`src/rtl/fantasy_pkg.sv`:
```
`default_nettype none
// ============================================================================
//  Module   : fantasy_pkg
//  Purpose  : Shared 1080p raster constants, controller state encoding and
//             small sizing helpers used by the input cursor and the output
//             timing generator.
//  Revision : 1.0 - initial release
// ============================================================================
package fantasy_pkg;

  // 1920x1080 @ 148.5 MHz pixel clock raster
  localparam int c_FHD_H_WIDTH  = 1920;
  localparam int c_FHD_H_START  = 2008;
  localparam int c_FHD_H_SYNC   = 44;
  localparam int c_FHD_H_TOTAL  = 2200;
  localparam int c_FHD_V_HEIGHT = 1080;
  localparam int c_FHD_V_START  = 1084;
  localparam int c_FHD_V_SYNC   = 5;
  localparam int c_FHD_V_TOTAL  = 1125;
  localparam int c_FHD_KH       = 30;
  localparam int c_FHD_KV       = 30;

  // Raster controller states
  typedef enum logic [1:0] {
    ST_IDLE = 2'd0,
    ST_RUN  = 2'd1,
    ST_STOP = 2'd2
  } vtg_state_t;

  // Width of a counter holding 0..n-1; never narrower than one bit
  function automatic int cnt_width(input int n);
    return (n <= 2) ? 1 : $clog2(n);
  endfunction

  // Number of horizontal blocks in a line, counting a partial last block
  function automatic int hblks(input int h_width, input int kh);
    return (h_width + kh - 1) / kh;
  endfunction

  // Number of block rows in a frame, counting a partial last row
  function automatic int vblks(input int v_height, input int kv);
    return (v_height + kv - 1) / kv;
  endfunction

endpackage
`default_nettype wire

```
`src/rtl/blk_counter.sv`:
```
`default_nettype none
// ============================================================================
//  Module   : blk_counter
//  Purpose  : Wrapping index counter 0..N-1 for block tiling. Advances on
//             i_step, returns to zero on i_clear, flags the last index.
//  Revision : 1.0 - initial release
// ============================================================================
module blk_counter #(
  parameter int N = 30,
  parameter int W = (N <= 2) ? 1 : $clog2(N)
) (
  input  logic         clk_i,
  input  logic         rst_i,
  input  logic         i_step,
  input  logic         i_clear,
  output logic [W-1:0] o_idx,
  output logic         o_last
);

  localparam logic [W-1:0] c_LAST = W'(N - 1);

  logic [W-1:0] r_idx;

  // Index register: clear wins over step so a line/frame boundary always restarts at 0
  always_ff @(posedge clk_i) begin
    if (rst_i || i_clear) begin
      r_idx <= '0;
    end else if (i_step) begin
      r_idx <= (r_idx == c_LAST) ? '0 : r_idx + W'(1);
    end
  end

  assign o_idx  = r_idx;
  assign o_last = (r_idx == c_LAST);

endmodule
`default_nettype wire

```
`src/rtl/video_timing_gen.sv`:
```
`default_nettype none
// ============================================================================
//  Module   : video_timing_gen
//  Purpose  : Creates raster timing (hs/vs/de), pixel coordinates and block
//             save pulses from free-running position counters, and registers
//             pixel data onto that raster. Every output is a flop lagging the
//             counter position by one clock.
//  Revision : 1.0 - initial release
// ============================================================================
module video_timing_gen
  import fantasy_pkg::*;
#(
  parameter int H_WIDTH  = c_FHD_H_WIDTH,
  parameter int H_START  = c_FHD_H_START,
  parameter int H_SYNC   = c_FHD_H_SYNC,
  parameter int H_TOTAL  = c_FHD_H_TOTAL,
  parameter int V_HEIGHT = c_FHD_V_HEIGHT,
  parameter int V_START  = c_FHD_V_START,
  parameter int V_SYNC   = c_FHD_V_SYNC,
  parameter int V_TOTAL  = c_FHD_V_TOTAL,
  parameter int KH       = c_FHD_KH,
  parameter int KV       = c_FHD_KV,
  parameter bit HS_POL   = 1'b1,
  parameter bit VS_POL   = 1'b1
) (
  input  logic                       clk_i,
  input  logic                       rst_i,
  input  logic                       en_i,
  input  logic [23:0]                data_i,
  output logic                       hs_o,
  output logic                       vs_o,
  output logic                       de_o,
  output logic [$clog2(H_TOTAL)-1:0] x_o,
  output logic [$clog2(V_TOTAL)-1:0] y_o,
  output logic                       h_save_o,
  output logic                       v_save_o,
  output logic                       frame_o,
  output logic [23:0]                data_o,
  output logic                       busy_o
);

  localparam int c_HW  = $clog2(H_TOTAL);
  localparam int c_VW  = $clog2(V_TOTAL);
  localparam int c_KXW = cnt_width(KH);
  localparam int c_KYW = cnt_width(KV);

  // Sync pulses must fit inside the line / frame
  if ((H_START + H_SYNC > H_TOTAL) || (V_START + V_SYNC > V_TOTAL)) begin : g_param_check
    $error("video_timing_gen: sync pulse extends past H_TOTAL or V_TOTAL");
  end

  vtg_state_t       r_state;
  logic [c_HW-1:0]  r_hc;
  logic [c_VW-1:0]  r_vc;

  logic [31:0]      w_hcx;
  logic [31:0]      w_vcx;
  logic             w_active;
  logic             w_h_last;
  logic             w_v_last;
  logic             w_frame_end;
  logic             w_de;
  logic             w_hs_act;
  logic             w_vs_act;
  logic             w_hs_lead;
  logic             w_h_act_end;
  logic             w_v_act_last;
  logic [c_HW-1:0]  w_hc_next;
  logic [c_VW-1:0]  w_vc_next;

  logic [c_KXW-1:0] w_kx;
  logic [c_KYW-1:0] w_ky;
  logic             w_kx_last;
  logic             w_ky_last;
  logic             w_kx_clear;
  logic             w_ky_step;
  logic             w_ky_clear;
  logic             w_unused_idx;

  // Decode the current counter position into raster regions and next position
  always_comb begin
    w_hcx        = 32'(r_hc);
    w_vcx        = 32'(r_vc);
    w_active     = (r_state != ST_IDLE);
    w_h_last     = (w_hcx == H_TOTAL - 1);
    w_v_last     = (w_vcx == V_TOTAL - 1);
    w_frame_end  = w_h_last && w_v_last;
    w_de         = (w_hcx < H_WIDTH) && (w_vcx < V_HEIGHT);
    w_hs_act     = (w_hcx >= H_START) && (w_hcx < H_START + H_SYNC);
    w_vs_act     = (w_vcx >= V_START) && (w_vcx < V_START + V_SYNC);
    w_hs_lead    = (w_hcx == H_START);
    w_h_act_end  = (w_hcx == H_WIDTH - 1);
    w_v_act_last = (w_vcx == V_HEIGHT - 1);
    w_hc_next    = w_h_last ? '0 : r_hc + c_HW'(1);
    w_vc_next    = r_vc;
    if (w_h_last) begin
      w_vc_next = w_v_last ? '0 : r_vc + c_VW'(1);
    end
  end

  // Block tiling controls: kx restarts every line, ky restarts after the last active line
  always_comb begin
    w_kx_clear = !w_active || w_h_act_end;
    w_ky_step  = w_de && w_h_act_end;
    w_ky_clear = !w_active || (w_h_act_end && w_v_act_last);
  end

  blk_counter #(
    .N (KH),
    .W (c_KXW)
  ) u_blk_h (
    .clk_i   (clk_i),
    .rst_i   (rst_i),
    .i_step  (w_de),
    .i_clear (w_kx_clear),
    .o_idx   (w_kx),
    .o_last  (w_kx_last)
  );

  blk_counter #(
    .N (KV),
    .W (c_KYW)
  ) u_blk_v (
    .clk_i   (clk_i),
    .rst_i   (rst_i),
    .i_step  (w_ky_step),
    .i_clear (w_ky_clear),
    .o_idx   (w_ky),
    .o_last  (w_ky_last)
  );

  // Block indices are not needed at the ports; only the last flags drive the save pulses
  assign w_unused_idx = ^{w_kx, w_ky};

  // Run-control FSM, position counters and registered raster outputs
  always_ff @(posedge clk_i) begin
    if (rst_i) begin
      r_state  <= ST_IDLE;
      r_hc     <= '0;
      r_vc     <= '0;
      hs_o     <= ~HS_POL;
      vs_o     <= ~VS_POL;
      de_o     <= 1'b0;
      x_o      <= '0;
      y_o      <= '0;
      h_save_o <= 1'b0;
      v_save_o <= 1'b0;
      frame_o  <= 1'b0;
      data_o   <= '0;
      busy_o   <= 1'b0;
    end else begin
      case (r_state)
        ST_IDLE: if (en_i) r_state <= ST_RUN;
        ST_RUN:  if (!en_i) r_state <= ST_STOP;
        ST_STOP: begin
          // A stopping run always finishes its frame before going idle
          if (en_i) begin
            r_state <= ST_RUN;
          end else if (w_frame_end) begin
            r_state <= ST_IDLE;
          end
        end
        default: r_state <= ST_IDLE;
      endcase

      if (w_active) begin
        r_hc     <= w_hc_next;
        r_vc     <= w_vc_next;
        hs_o     <= w_hs_act ? HS_POL : ~HS_POL;
        // vsync edges are aligned to the hsync leading edge
        if (w_hs_lead) begin
          vs_o <= w_vs_act ? VS_POL : ~VS_POL;
        end
        de_o     <= w_de;
        x_o      <= r_hc;
        y_o      <= r_vc;
        h_save_o <= w_de && (w_kx_last || w_h_act_end);
        v_save_o <= w_de && w_h_act_end && (w_ky_last || w_v_act_last);
        frame_o  <= (r_hc == '0) && (r_vc == '0);
        data_o   <= w_de ? data_i : '0;
        busy_o   <= 1'b1;
      end else begin
        r_hc     <= '0;
        r_vc     <= '0;
        hs_o     <= ~HS_POL;
        vs_o     <= ~VS_POL;
        de_o     <= 1'b0;
        x_o      <= '0;
        y_o      <= '0;
        h_save_o <= 1'b0;
        v_save_o <= 1'b0;
        frame_o  <= 1'b0;
        data_o   <= '0;
        busy_o   <= 1'b0;
      end
    end
  end

endmodule
`default_nettype wire

```
`config.mk`:
```
export PLATFORM = asap7
export DESIGN_NAME = video_timing_gen
export DESIGN_NICKNAME = d
export VERILOG_FILES = /design/src/rtl/fantasy_pkg.sv /design/src/rtl/blk_counter.sv /design/src/rtl/video_timing_gen.sv
export SDC_FILE = /design/constraint.sdc
export NUM_CORES = 1
export LEC_CHECK = 0
export ABC_CLOCK_PERIOD_IN_PS = 280
export BUFFER_PORTS_ARGS = -buffer_cell BUFx3_ASAP7_75t_R
export CORE_UTILIZATION = 45
export CORNER = BC
export DETAILED_ROUTE_END_ITERATION = 16
export GPL_TIMING_DRIVEN = 0
export PLACE_DENSITY_LB_ADDON = 0.08
export SLEW_MARGIN = 20
export SYNTH_ARGS = -nofsm -noshare
export SYNTH_HDL_FRONTEND = slang
export SYNTH_SLANG_ARGS = --single-unit
```
`constraint.sdc`:
```
# times in ps, capacitances in fF
create_clock -name clk_i -period 280 [get_ports clk_i]
set_input_delay 14 -clock clk_i [delete_from_list [all_inputs] [get_ports clk_i]]
set_output_delay 14 -clock clk_i [all_outputs]
set_load 2 [all_outputs]
```
`asap7_excerpts/config.mk`:
```
# From asap7/config.mk (excerpt)
# The design's config.mk overrides what is set with ?=.
export DONT_USE_CELLS          = *x1p*_ASAP7* *xp*_ASAP7*
export DONT_USE_CELLS          += SDF* ICG*
export MIN_ROUTING_LAYER       ?= M2
export MIN_CLK_ROUTING_LAYER   ?= M4
export MAX_ROUTING_LAYER       ?= M7
```
`asap7_excerpts/tech.lef`:
```
# From asap7/lef/asap7_tech_1x_201209.lef (excerpt)
LAYER M2
  TYPE ROUTING ;
  DIRECTION HORIZONTAL ;
  WIDTH 0.018 ;
  PITCH 0.045 0.036 ;
END M2
LAYER M3
  TYPE ROUTING ;
  DIRECTION VERTICAL ;
  PITCH 0.036 ;
  WIDTH 0.018 ;
END M3
LAYER M4
  TYPE ROUTING ;
  DIRECTION HORIZONTAL ;
  PITCH 0.048 ;
  WIDTH 0.024 ;
END M4
LAYER M5
  TYPE ROUTING ;
  DIRECTION VERTICAL ;
  PITCH 0.048 ;
  WIDTH 0.024 ;
END M5
LAYER M6
  TYPE ROUTING ;
  DIRECTION HORIZONTAL ;
  PITCH 0.064 ;
  WIDTH 0.032 ;
END M6
LAYER M7
  TYPE ROUTING ;
  DIRECTION VERTICAL ;
  PITCH 0.064 ;
  WIDTH 0.032 ;
  TYPE ROUTING ;
  DIRECTION VERTICAL ;
END M7
# From asap7/lef/asap7sc7p5t_28_R_1x_220121a.lef (excerpt)
SITE asap7sc7p5t
  CLASS CORE ;
  SIZE 0.054 BY 0.270 ;
END asap7sc7p5t
```
`asap7_excerpts/setRC.tcl`:
```
# From asap7/setRC.tcl (excerpt)
# Resistance in kohm and capacitance in fF, per um of wire. Final timing uses extracted values instead.
set_layer_rc -layer M2 -resistance 4.62311E-02 -capacitance 1.84542E-01
set_layer_rc -layer M3 -resistance 3.63251E-02 -capacitance 1.53955E-01
set_layer_rc -layer M4 -resistance 2.03083E-02 -capacitance 1.89434E-01
set_layer_rc -layer M5 -resistance 1.93005E-02 -capacitance 1.71593E-01
set_layer_rc -layer M6 -resistance 1.18619E-02 -capacitance 1.76146E-01
set_layer_rc -layer M7 -resistance 1.25311E-02 -capacitance 1.47030E-01
set_wire_rc -signal -resistance 3.23151E-02 -capacitance 1.73323E-01
set_wire_rc -clock -resistance 5.13971E-02 -capacitance 1.44549E-01
```
`asap7_excerpts/cells.lib`:
```
/* An excerpt, not the whole library; the values are those that the flow read. It holds, for a
   selection of cell families, the type with the most total area after synthesis of the first run.
   It also covers part of the worst setup path after synthesis of the first run. Delay tables are
   given for some arcs of that path. The other tables are samples, cut to their first index points.
   All files have the units and conditions of the first. Everything else is left out. */
/* asap7/lib/NLDM/asap7sc7p5t_INVBUF_RVT_FF_nldm_220122.lib.gz */
library (asap7sc7p5t_INVBUF_RVT_FF_nldm_211120) {
  delay_model : table_lookup;
  capacitive_load_unit (1,ff);
  leakage_power_unit : "1pW";
  time_unit : "1ps";
  voltage_unit : "1V";
  nom_temperature : 0;
  nom_voltage : 0.77;
  operating_conditions (PVT_0P77V_0C) {
    process : 1;
    temperature : 0;
    voltage : 0.77;
  }
  cell (INVx1_ASAP7_75t_R) {
    area : 0.04374;
    leakage_power () {
      value : 32.6162;
    }
    pin (Y) {
      direction : output;
      function : "!A";
    }
    pin (A) {
      direction : input;
      capacitance : 0.683716;
    }
  }
}
/* asap7/lib/NLDM/asap7sc7p5t_OA_RVT_FF_nldm_211120.lib.gz */
library (asap7sc7p5t_OA_RVT_FF_nldm_211120) {
  lu_table_template (delay_template_7x7_x1) {
    variable_1 : input_net_transition;
    variable_2 : total_output_net_capacitance;
  }
  cell (OAI21x1_ASAP7_75t_R) {
    area : 0.11664;
    pin (Y) {
      direction : output;
      function : "(!A1 * !A2) + (!B)";
      timing () {
        related_pin : "A1";
        timing_sense : negative_unate;
        timing_type : combinational;
        cell_rise (delay_template_7x7_x1) {
          index_1 ("5, 10, 20, 40, 80, 160, 320");
          index_2 ("0.72, 1.44, 2.88, 5.76, 11.52, 23.04, 46.08");
          values ( \
            "7.6241, 9.54004, 13.247, 20.5936, 35.1885, 64.3767, 122.719", \
            "9.12952, 11.0154, 14.7337, 22.0504, 36.7651, 65.9289, 124.215", \
            "11.6419, 13.9745, 17.9575, 25.3339, 39.8842, 68.9281, 127.262", \
            "15.0582, 18.0923, 23.2044, 31.831, 46.4458, 75.3441, 133.735", \
            "19.9028, 23.8258, 30.5066, 41.588, 58.9753, 88.3953, 146.111", \
            "27.3357, 32.2726, 40.6349, 55.1452, 78.124, 113.971, 172.629", \
            "39.0794, 45.3435, 56.0742, 74.0835, 104.022, 150.002, 223.298" \
          );
        }
      }
    }
    pin (A1) {
      direction : input;
      capacitance : 1.23921;
    }
    pin (A2) {
      direction : input;
      capacitance : 1.07892;
    }
    pin (B) {
      direction : input;
      capacitance : 1.37889;
    }
  }
}
/* asap7/lib/NLDM/asap7sc7p5t_SIMPLE_RVT_FF_nldm_211120.lib.gz */
library (asap7sc7p5t_SIMPLE_RVT_FF_nldm_250407) {
  lu_table_template (delay_template_7x7) {
    variable_1 : input_net_transition;
    variable_2 : total_output_net_capacitance;
  }
  cell (AND3x1_ASAP7_75t_R) {
    area : 0.08748;
    cell_leakage_power : 64.4823;
    leakage_power () {
      value : 64.4823;
    }
    pin (Y) {
      direction : output;
      function : "(A * B * C)";
    }
    pin (A) {
      direction : input;
      capacitance : 0.653322;
    }
    pin (B) {
      direction : input;
      capacitance : 0.612447;
    }
    pin (C) {
      direction : input;
      capacitance : 0.645417;
    }
  }
  cell (AND3x2_ASAP7_75t_R) {
    area : 0.10206;
    pin (Y) {
      direction : output;
      function : "(A * B * C)";
      timing () {
        related_pin : "B";
        timing_sense : positive_unate;
        timing_type : combinational;
        cell_rise (delay_template_7x7) {
          index_1 ("5, 10, 20, 40, 80, 160, 320");
          index_2 ("1.44, 2.88, 5.76, 11.52, 23.04, 46.08, 92.16");
          values ( \
            "20.4906, 23.4198, 28.2793, 36.7015, 52.3298, 82.8674, 143.717", \
            "21.4611, 24.3906, 29.2467, 37.6778, 53.3062, 83.8467, 144.698", \
            "23.4622, 26.3911, 31.2366, 39.6655, 55.2989, 85.8438, 146.693", \
            "26.777, 29.763, 34.7034, 43.2075, 58.8996, 89.448, 150.303", \
            "31.6612, 34.7174, 39.7207, 48.2856, 64.1209, 94.7624, 155.596", \
            "38.5383, 41.7518, 46.8922, 55.5478, 71.4005, 102.075, 163.157", \
            "47.9841, 51.5355, 57.0358, 66.0082, 81.9538, 112.668, 173.651" \
          );
        }
      }
    }
    pin (A) {
      direction : input;
      capacitance : 0.654126;
    }
    pin (B) {
      direction : input;
      capacitance : 0.612335;
    }
    pin (C) {
      direction : input;
      capacitance : 0.645518;
    }
  }
  cell (NOR2x1_ASAP7_75t_R) {
    area : 0.08748;
    cell_leakage_power : 45.8729;
    leakage_power () {
      value : 45.8729;
    }
    pin (Y) {
      direction : output;
      function : "(!A * !B)";
    }
    pin (A) {
      direction : input;
      capacitance : 1.08944;
    }
    pin (B) {
      direction : input;
      capacitance : 1.10419;
    }
  }
  cell (OR3x2_ASAP7_75t_R) {
    area : 0.10206;
    pin (Y) {
      direction : output;
      function : "(A) + (B) + (C)";
      timing () {
        related_pin : "C";
        timing_sense : positive_unate;
        timing_type : combinational;
        cell_fall (delay_template_7x7) {
          index_1 ("5, 10, 20, 40, 80, 160, 320");
          index_2 ("1.44, 2.88, 5.76, 11.52, 23.04, 46.08, 92.16");
          values ( \
            "24.4282, 27.352, 32.0677, 39.999, 54.1627, 81.231, 134.858", \
            "25.3237, 28.2422, 32.9567, 40.8896, 55.0685, 82.1443, 135.765", \
            "27.023, 29.9376, 34.6591, 42.5824, 56.7753, 83.8553, 137.487", \
            "29.9781, 32.9546, 37.7433, 45.7129, 59.8987, 86.976, 140.602", \
            "34.5943, 37.6557, 42.5685, 50.7063, 65.0995, 92.2696, 145.905", \
            "42.199, 45.4343, 50.6399, 58.895, 73.4605, 100.756, 154.493", \
            "55.0278, 58.5305, 64.044, 72.8799, 87.8003, 115.302, 169.005" \
          );
        }
      }
    }
    pin (A) {
      direction : input;
      capacitance : 0.654571;
    }
    pin (B) {
      direction : input;
      capacitance : 0.613134;
    }
    pin (C) {
      direction : input;
      capacitance : 0.643408;
    }
  }
  cell (XNOR2x2_ASAP7_75t_R) {
    area : 0.16038;
    cell_leakage_power : 154.365;
    leakage_power () {
      value : 154.365;
    }
    pin (Y) {
      direction : output;
      function : "(A * B) + (!A * !B)";
    }
    pin (A) {
      direction : input;
      capacitance : 1.08224;
    }
    pin (B) {
      direction : input;
      capacitance : 1.01434;
    }
  }
}
/* asap7/lib/NLDM/asap7sc7p5t_SEQ_RVT_FF_nldm_220123.lib */
library (asap7sc7p5t_SEQ_RVT_FF_nldm_220123) {
  power_lut_template (passive_power_template_7x1) {
    variable_1 : input_transition_time;
  }
  cell (DFFHQNx1_ASAP7_75t_R) {
    area : 0.2916;
    leakage_power () {
      value : 150.698;
    }
    pin (QN) {
      direction : output;
      function : "IQN";
    }
    pin (CLK) {
      direction : input;
      capacitance : 0.52201;
      internal_power () {
        when : "(!D * !QN)";
        fall_power (passive_power_template_7x1) {
          index_1 ("5, 10");
          values ( \
            "0.729938, 0.724046" \
          );
        }
      }
    }
    pin (D) {
      direction : input;
      capacitance : 0.62135;
    }
    ff (IQN,IQNN) {
      clocked_on : "CLK";
      next_state : "!D";
    }
  }
}
```
* After elaboration in Yosys (flattened, before gate mapping)
Cells that the tools add are included.
Operators by class: magnitude comparators 6, equality and inequality tests 12, muxes and demuxes 11, add/sub/neg operators 4, reduce and logical (&&, ||, !) cells 24, bitwise operators 2
Operators by type and width (number):
- $eq 12x11->1 const B | 2
- $eq 11x11->1 const B | 2
- $lt 11x11->1 const B | 2
- $add 12x1->12 const B | 1
- $eq 12x12->1 const B | 1
- $ge 12x11->1 const B | 1
- $logic_not 12->1 | 1
- $lt 12x11->1 const B | 1
- $lt 12x12->1 const B | 1
- $add 11x1->11 const B | 1
- $ge 11x11->1 const B | 1
- $logic_not 11->1 | 1
- $mux 11 | 1
- $add 5x1->5 const B | 2
- $eq 5x5->1 const B | 2
- $mux 5 | 2
- $logic_and 1x1->1 | 9
- $mux 2 | 4
- $logic_or 1x1->1 | 6
- $pmux 2 s3 | 1
- $reduce_or 3->1 | 2
- $ne 2x2->1 const B | 2
- $mux 1 | 3
- $ne 3x3->1 const B | 1
- other kinds (8) | 9
Storage, ports and cells: input port bits 27, logic and storage cells 74, register bits 89

* Logic depth before layout (Yosys ltp)
Gate-level depths: netlist of the first run.
depth in word-level cells 5, depth in mapped cells 7, depth with buffers taken out 5

* Hierarchy
A second synthesis of the first run with hierarchy kept.
Second synthesis, totals: cells, all modules 393, area total of the unflattened synthesis 50.943 µm²
By module, submodules not included:
- video_timing_gen | times used 1, cells an instance 331, area each 43.594 µm²
- blk_counter | times used 2, cells an instance 31, area each 3.674 µm²

* Least setup slack after synthesis of the first run
No wires, ideal clock.
path kind register to register, start point reg r_hc[4], end point reg u_blk_v.r_idx[3], in the netlist u_blk_v.o_idx[3], setup time 15.2 ps, arrival 193.2 ps, data required time 264.8 ps, setup slack 71.6 ps, cell stages (with the launch flop) 7, clock period less this slack 208.4 ps, path buffers 1, cell sequence DFFHQNx1 -> BUFx6f -> OR5x1 -> OR3x2 -> OR3x2 -> OAI21x1 -> AND3x2
Between the ends: longest elaborated chain between the ends 4, elaborated cells on any way between the ends 7, those cells by class order compare: 1; eq/ne: 1; reduce/logical: 5
RTL lines:
- start, declared | line video_timing_gen.sv:53 | logic [c_HW-1:0] r_hc;
- start signal, assigned | line video_timing_gen.sv:167 | r_hc <= w_hc_next;
- branches (longest 4 deep; another with $lt 12x11->1)
- end signal, assigned | line blk_counter.sv:29 | r_idx <= (r_idx == c_LAST) ? '0 : r_idx + W'(1);
- end, declared | line blk_counter.sv:22 | logic [W-1:0] r_idx;
Several ways; the timed one is not identified. A chain may end at the register's enable or synchronous reset.

* Worst setup path after layout of the first run
start point reg r_vc[6], end point reg data_o[20]
Between the ends: longest elaborated chain between the ends 4
RTL lines:
- start, declared | line video_timing_gen.sv:54 | logic [c_VW-1:0] r_vc;
- start signal, assigned | line video_timing_gen.sv:168 | r_vc <= w_vc_next;
- $lt 11x11->1 | line video_timing_gen.sv:88 | w_de = (w_hcx < H_WIDTH) && (w_vcx < V_HEIGHT);
- $logic_and 1x1->1 | line video_timing_gen.sv:88
- $not 1->1 (no source line)
- $reduce_or 3->1 (no source line)
- end signal, assigned | line video_timing_gen.sv:180 | data_o <= w_de ? data_i : '0;
- end, declared | line video_timing_gen.sv:38 | output logic [23:0] data_o,
No other way between the ends.

* Use of the excerpt's cells after synthesis of the first run
Cells by type:
- DFFHQNx1 | number 89, area of all instances 25.952 µm²
- AND3x1 | number 46, area of all instances 4.024 µm²
- INVx1 | number 75, area of all instances 3.280 µm²
- NOR2x1 | number 26, area of all instances 2.274 µm²
- XNOR2x2 | number 11, area of all instances 1.764 µm²
- OAI21x1 | number 3, area of all instances 0.350 µm²
- OR3x2 | number 2, area of all instances 0.204 µm²
- AND3x2 | number 1, area of all instances 0.102 µm²
- types not in the excerpt (20) | number 139, area of all instances 13.895 µm²
- total | number 392, area of all instances 51.846 µm²

* Slew, load and delay along the worst setup path after synthesis of the first run
No wires, ideal clock.
Launch: path kind register to register, clock arrival at the launching flip-flop 0.0 ps
Arcs:
- DFFHQNx1 | pins CLK->QN, transitions rise->fall, input transition 0.0 ps, load 1.33 fF, cell delay 33.7 ps, arrival at the output 33.7 ps
- BUFx6f | pins A->Y, transitions fall->fall, input transition 16.7 ps, load 6.50 fF, cell delay 17.4 ps, arrival at the output 51.1 ps
- OR5x1 | pins E->Y, transitions fall->fall, input transition 9.2 ps, load 4.25 fF, cell delay 44.6 ps, arrival at the output 95.7 ps
- OR3x2 | pins C->Y, transitions fall->fall, input transition 29.1 ps, load 5.43 fF, cell delay 35.5 ps, arrival at the output 131.2 ps
- OR3x2 | pins B->Y, transitions fall->fall, input transition 20.4 ps, load 3.65 fF, cell delay 31.5 ps, arrival at the output 162.7 ps
- OAI21x1 | pins A1->Y, transitions fall->rise, input transition 15.9 ps, load 0.61 fF, cell delay 10.3 ps, arrival at the output 173.0 ps
- AND3x2 | pins B->Y, transitions rise->rise, input transition 12.1 ps, load 0.62 fF, cell delay 20.2 ps, arrival at the output 193.2 ps
End of the path: arrival 193.2 ps, data required time 264.8 ps, setup slack 71.6 ps

==> impl_results.md, run 1 <==
- Status: finished clean
- Crit-path cells: AND4x1 > AO21x1 > AND3x1 > BUFx2 > BUFx2 > AND3x1 > BUFx2
- Die X-Extent: about 13 um
- Static leakage: 45.37 nW
- Drc violations: 0
- Vias in the first global route: between 3000 and 4000
- Global-route wire length before repair: 1.648 mm
- Final #Nets: 587
- Initial DRC count: 59
- FF+latch count, synth: 89
- Mean Syn Cell Area: 0.1323 um2
- Power Density: 13360 mW/mm2
- Diode count: 0
- Cell variety after synth: 28
- Clk slew on worst S/H paths: 21 ps
- CTS Buf Count: 9
- Slew headroom: 84.55%
- Critical-path top delay cell: DFFHQNx1
- Post-DRT Antenna Nets: 0
- M4 wire len: 67 um
- Mapped Area: approximately 52 um2
- Setup repair after global routing missed its margin: no
- M3 WL: 478 um
- Clock power frac: 39.5%
- Sequential share of power: 52.8%
- Detailed Route WL: 997 um
- Worst path arrival time: 277 ps
- Hold Crit Class: in2reg
- DP Wirelength: 673.3 um
- Final TNS setup: 0 ps
- # Max-Cap Violations: 0
- Drt pass-1 iters: 3
- Worst-Skew Late Latency: 48 ps
- CTS tree: done
- Slack of the critical path: 43.35 ps
- Fmax: 4226 MHz
- Syn Nets: 419
- Worst-path fanout max: 10
- Most frequent CP cell: BUFx2
- Final slew viol count: 0
- Layout cell share with drive strength beyond 1: 46.02%
- P&R area growth vs syn: 33.04%
- Via Count: 3736
- Vias/cell: between 5 and 6
- Worst Path Buf+Inv: 3
- Psw: 198.7 uW
- Setup CP Type: reg2reg
- Min Tclk post-route: 236.6 ps
- Worst Tran Pin Value: 49.45 ps
- Std-Cell Core Area: 112.6 um2
- Wl on M2: 398 um
- Sequential share of the synthesized area: 50.06%
- R2R setup slack: 43 ps
- Die Span Y: 12.73 um
- Clock skew: 3.593 ps
- GPL Wtd Cong: between 0.5 and 0.6
- Synth warnings: 1
- Root Buffer: BUFx4
- # setup viols final: 0
- Overflow left after global routing: 0
- Worst vdd ir: 0.006371 V
- Post-Place Setup Slack: 57.24 ps
- WL/cell: 1.551 um
- CP startpoint kind: flip-flop
- Switching share of power: 21.55%
- Int Pwr: 723.0 uW
- I/O pins: 81
- Max stage delay on crit path: about 52 ps
- Cell count after synthesis: roughly 400
- Delay-heaviest family, CP: simple AND/OR/NAND/NOR gates
- Number of cell rows: 39
- Final Hold Fails: 0
- Maximum buffer depth of the clock tree: 2
- Largest net degree at the start of global routing: 15
- Part of the cycle the worst path needs: 84.52%
- I/O Buffers: 80
- Die Footprint: 162.1 um2
- Htree depth: 3
- Comb pwr share: 7.7%
- WP data required: roughly 320 ps
- Critical Path End Type: flip-flop
- Uppermost layer routed: M5
- Initial core utilization: 46.05%
- GRT Overall Usage: 7.804%
- Clk sinks: 89
[logic make-up (layout without fill, tap and decap cells)]
| family | Yosys count | in the layout | synth area share, % |
|---|---|---|---|
| xor gates and xnor gates | 13 | 13 | 4.021 |
| AOI/OAI and AO/OA | 32 | 32 | 6.665 |
| buffers and inverters | 99 | 272 | 10.21 |
| DFF | 89 | 89 | 50.06 |
| and+or+nand+nor | 159 | 159 | 29.05 |
[worst reg2reg max path, delay by kind of cell, from the launching register on]
family	cells	stage delay, ps
buffers and inverters	3	63
AO/OA/AOI/OAI	1	30
AND/OR/NAND/NOR	3	84
flip-flops	1	52
[through the flow]
stage	util [%]	std cells	instance area (um2)	hold slack (ps)	total power, mW
6_report	61.27	643	68.98	2.882	0.9217
3_5_place_dp	54.29	550	61.12	21.28	0.5550
3_3_place_gp	54.29	550	61.12	21.17	0.5547
2_1_floorplan	-	392	51.85	9.265	0.5318
5_1_grt	61.27	643	68.98	1.524	0.9416
4_1_cts	61.27	643	68.98	0.7957	0.9253
[Yosys cell counts]
library cell | number | area, um2
AND2x2 | 26 | 2.274
AND3x1 | 46 | 4.024
AND3x2 | 1 | 0.1021
AND4x1 | 15 | 1.531
AND5x1 | 6 | 0.6998
AO21x1 | 5 | 0.4374
AOI211x1 | 1 | 0.1750
AOI21x1 | 6 | 0.6998
BUFx2 | 16 | 1.166
BUFx3 | 5 | 0.4374
BUFx4f | 1 | 0.1166
BUFx6f | 2 | 0.2916
DFFHQNx1 | 89 | 25.95
INVx1 | 75 | 3.281
NAND2x1 | 10 | 0.8748
NAND3x1 | 1 | 0.1604
NOR2x1 | 26 | 2.274
NOR3x1 | 6 | 0.9623
OA211x2 | 4 | 0.4666
OA21x2 | 13 | 1.327
OAI21x1 | 3 | 0.3499
OR2x2 | 4 | 0.3499
OR3x1 | 6 | 0.5249
OR3x2 | 2 | 0.2041
OR4x1 | 6 | 0.6124
OR5x1 | 4 | 0.4666
XNOR2x2 | 11 | 1.764
XOR2x2 | 2 | 0.3208
[worst paths after layout]
kind         cells after the start                  from                       to
max                              7  r_vc[6]$_SDFFE_PP0P_    data_o[20]$_SDFF_PP0_
min                              4                 rst_i  r_state[0]$_SDFFE_PP0P_
max reg2reg                      7  r_vc[6]$_SDFFE_PP0P_    data_o[20]$_SDFF_PP0_
min reg2reg                      2    r_hc[6]$_SDFF_PP0_        x_o[6]$_SDFF_PP0_
[power by group through the flow]
stage               sequential, mW  combinational [mW]  clock (mW)
floorplan                    0.505              0.0263           0
global placement             0.506              0.0491           0
detailed placement           0.506              0.0492           0
CTS                          0.487              0.0703       0.368
global route                 0.487              0.0740       0.381
finish                       0.487              0.0708       0.364
[timing repair]
action                                 CTS  global route
endpoints found under the hold margin   26             0
setup buffers                            0             0
hold buffers                            77             0
resized for setup                        0             0
[registers in the layout, indices dropped and copies added, names as in the netlist, 2 cells and up]
| name | cells |
|---|---|
| data_o | 24 |
| r_hc | 12 |
| x_o | 12 |
| r_vc | 11 |
| y_o | 11 |
| u_blk_h.o_idx | 5 |
| u_blk_v.o_idx | 5 |
| r_state | 2 |
[metal layers]
| metal | GRT usage (%) | up-vias |
|---|---|---|
| M1 | - | 1587 |
| M2 | 17.07 | 1911 |
| M3 | 15.41 | 180 |
| M4 | 1.953 | 58 |
| M5 | 3.858 | 0 |
| M6 | 0 | 0 |
| M7 | 0 | - |
[final cells by class]
type                    instances  area (um2)
plain buffers                  24       2.012
repair buffers                157       12.61
flip-flops and latches         89       25.95
clock inverters                 2      0.1458
multi-input cells             204       20.60
well taps                      78       2.274
inverters                      75       3.281
clock buffers                  14       2.100
fillers                       598       43.61
[layout by cell type (no fill, tap or decap), types with 4 or more instances in the layout]
cell type  instances
OA21x2            13
OR4x1              6
AO21x1             5
NAND2x1           10
NOR3x1             6
DFFHQNx1          89
OR3x1              6
OR2x2              4
OA211x2            4
AOI21x1            6
BUFx3             85
OR5x1              4
AND5x1             6
BUFx4              9
XNOR2x2           11
INVx1             75
AND3x1            46
AND2x2            26
BUFx2             94
NOR2x1            26
AND4x1            15
Power figures use the tool's default switching activity.
==> run 2: changes to the inputs <==
--- a/config.mk
+++ b/config.mk
@@ -5,7 +5,7 @@
 export SDC_FILE = /design/constraint.sdc
 export NUM_CORES = 1
 export LEC_CHECK = 0
-export ABC_CLOCK_PERIOD_IN_PS = 280
+export ABC_CLOCK_PERIOD_IN_PS = 240
 export BUFFER_PORTS_ARGS = -buffer_cell BUFx3_ASAP7_75t_R
 export CORE_UTILIZATION = 45
 export CORNER = BC
==> constraint.sdc (replaced) <==
# times in ps, capacitances in fF
create_clock -name clk_i -period 240 [get_ports clk_i]
set_input_delay 12 -clock clk_i [delete_from_list [all_inputs] [get_ports clk_i]]
set_output_delay 12 -clock clk_i [all_outputs]
set_load 2 [all_outputs]
==> run 2 against run 1 <==
Effect of this change: global-route usage is essentially flat; clock power grew 17%; first-iteration DRC count shrank 20%; sequential share of layout area is essentially flat; maximum frequency grew 2.1%; sequential power grew 17%; via count shrank 1.2%; worst setup slack lost 35 ps; wire length is the same; register-to-register slack lost 35 ps; flip-flop and latch count is the same; cell count is the same; critical path type unchanged.
==> impl_results.md, run 2 (synthesis gave the netlist of run 1 again) <==
- Die Span Y: 12.73 um
- Worst path arrival time: 272 ps
- Status: finished clean
- CP startpoint: r_vc[6]$_SDFFE_PP0P_
- Drt pass-1 iters: 3
- CP startpoint kind: flip-flop
- WL/cell: 1.551 um
- Global-route wire length before repair: 1.649 mm
- I/O pins: between 80 and 90
- Vias/cell: 5.742
- Setup CP Type: reg2reg
- Worst-path fanout max: 10
- Most common cell after layout, fill and taps aside: BUFx2
- Initial core utilization: between 40% and 50%
- Detailed Route WL: roughly 1000 um
- Largest net degree at the start of global routing: 15
- Most frequent cells in the layout: 94 x BUFx2, 89 x DFFHQNx1, 85 x BUFx3
- Final Hold Fails: 0
- Max reg flops: 24
- Worst-Skew Late Latency: 48 ps
- Post-CTS setup buffer count: 0
- Power Density: approximately 16000 mW/mm2
- Vias in the first global route: 3691
- Maximum buffer depth of the clock tree: 2
- Critical Path End Type: flip-flop
- Reg with most FFs: data_o
- P&R area growth vs syn: 33.07%
- DP Wirelength: 673.3 um
- Initial DRC count: 47
- Wl on M2: 405 um
- # Max-Cap Violations: 0
- Fmax: 4313 MHz
- CTS tree: done
- Worst vdd ir: 0.007434 V
- Part of the cycle the worst path needs: 96.60%
- R2R setup slack: approximately 8 ps
- M3 WL: 480 um
- CTS Buf Count: 9
- Hold Crit Class: in2reg
- Clk sinks: 89
- Critical R2R Capture: data_o[20]$_SDFF_PP0_
- Final TNS setup: 0 ps
- Root Buffer: BUFx4
- Number of cell rows: 39
- RR Startpoint: r_vc[6]$_SDFFE_PP0P_
- Cells on worst reg2reg path: 7
- Clock skew: 3.233 ps
- WP data required: 280 ps
- Clk slew on worst S/H paths: roughly 20 ps
- Final slew viol count: 0
- Layout cell share with drive strength beyond 1: 46.19%
- Final #Nets: 587
- Setup repair after global routing missed its margin: no
- Worst Tran Pin Value: between 40 and 50 ps
- Placed Cells incl. Taps: 550
- GRT Overall Usage: 7.809%
- Final Non-Filler Cells: around 640
- Drc violations: 0
- Worst setup path endpoint: data_o[20]$_SDFF_PP0_
- M4 wire len: 58 um
- Std-Cell Core Area: 112.6 um2
- # setup viols final: 0
- Diode count: 0
- GPL Wtd Cong: 0.5428
- Htree depth: 3
- Static leakage: 45.42 nW
- Die X-Extent: 12.73 um
- Via Count: 3692
- Slew headroom: 84.56%
- I/O Buffers: 80
- Die Footprint: 162.1 um2
- Overflow left after global routing: 0
- Post-DRT Antenna Nets: 0
- Top Registers: data_o: 24 flops, r_hc: 12 flops, x_o: 12 flops
- Min Tclk post-route: between 200 and 250 ps
- Layout filler cell count: 600
[run 2: how the worst min path moves through the flow]
stage          startpoint                 endpoint  cells past startpoint
5_1_grt              en_i  r_state[1]$_SDFFE_PP0P_                      5
3_3_place_gp         en_i  r_state[1]$_SDFFE_PP0P_                      2
2_1_floorplan        en_i  r_state[1]$_SDFFE_PP0P_                      1
4_1_cts              en_i  r_state[1]$_SDFFE_PP0P_                      5
6_report             en_i  r_state[1]$_SDFFE_PP0P_                      5
3_5_place_dp         en_i  r_state[1]$_SDFFE_PP0P_                      2
[run 2: repair_timing]
action,4_1_cts,5_1_grt
endpoints found under the setup margin,0,6
gates resized for setup,0,1
endpoints found under the hold margin,26,0
hold buffers,77,0
[run 2: per-stage QoR]
step	hold WS, ps	setup slack (ps)	util [%]	instance area, um2	power, mW
final	2.193	8.160	61.28	68.99	1.075
after global routing	2.458	1.602	61.28	68.99	1.099
after CTS	0.6020	8.167	61.27	68.98	1.079
after detailed placement	19.28	17.24	54.29	61.12	0.6474
after global placement	19.17	16.92	54.29	61.12	0.6472
after floorplan	7.265	31.63	-	51.85	0.6204
[run 2: layout make-up]
type	instances	area [um2]	area share (%)
Sequential cell	89	25.95	37.62
Multi-Input combinational cell	204	20.62	29.88
Timing Repair Buffer	157	12.61	18.28
Inverter	75	3.281	4.755
Tap cell	78	2.274	3.297
Clock buffer	14	2.100	3.043
Buffer	24	2.012	2.916
Clock inverter	2	0.1458	0.2113
[run 2: worst max-delay path, cell delays in order (launching register included)]
cell,delay (ps)
DFFHQNx1,51
AND4x2,38
AO21x1,27
AND3x1,21
BUFx2,22
BUFx2,28
AND3x1,20
BUFx2,13
[run 2: power by group]
group	switching [mW]	leakage (nW)	internal [mW]
logic	0.0333	28.9	0.0492
registers	0.00317	14.6	0.565
clock network	0.195	1.91	0.230
[run 2: per-layer routing]
| metal | vias to the layer above | share of wire [%] | global-route usage [%] |
|---|---|---|---|
| M1 | 1587 | - | - |
| M2 | 1877 | 41 | 17.09 |
| M3 | 170 | 48 | 15.41 |
| M4 | 58 | 5.8 | 1.953 |
| M5 | 0 | 5.3 | 3.858 |
| M6 | 0 | 0 | 0 |
| M7 | - | 0 | 0 |
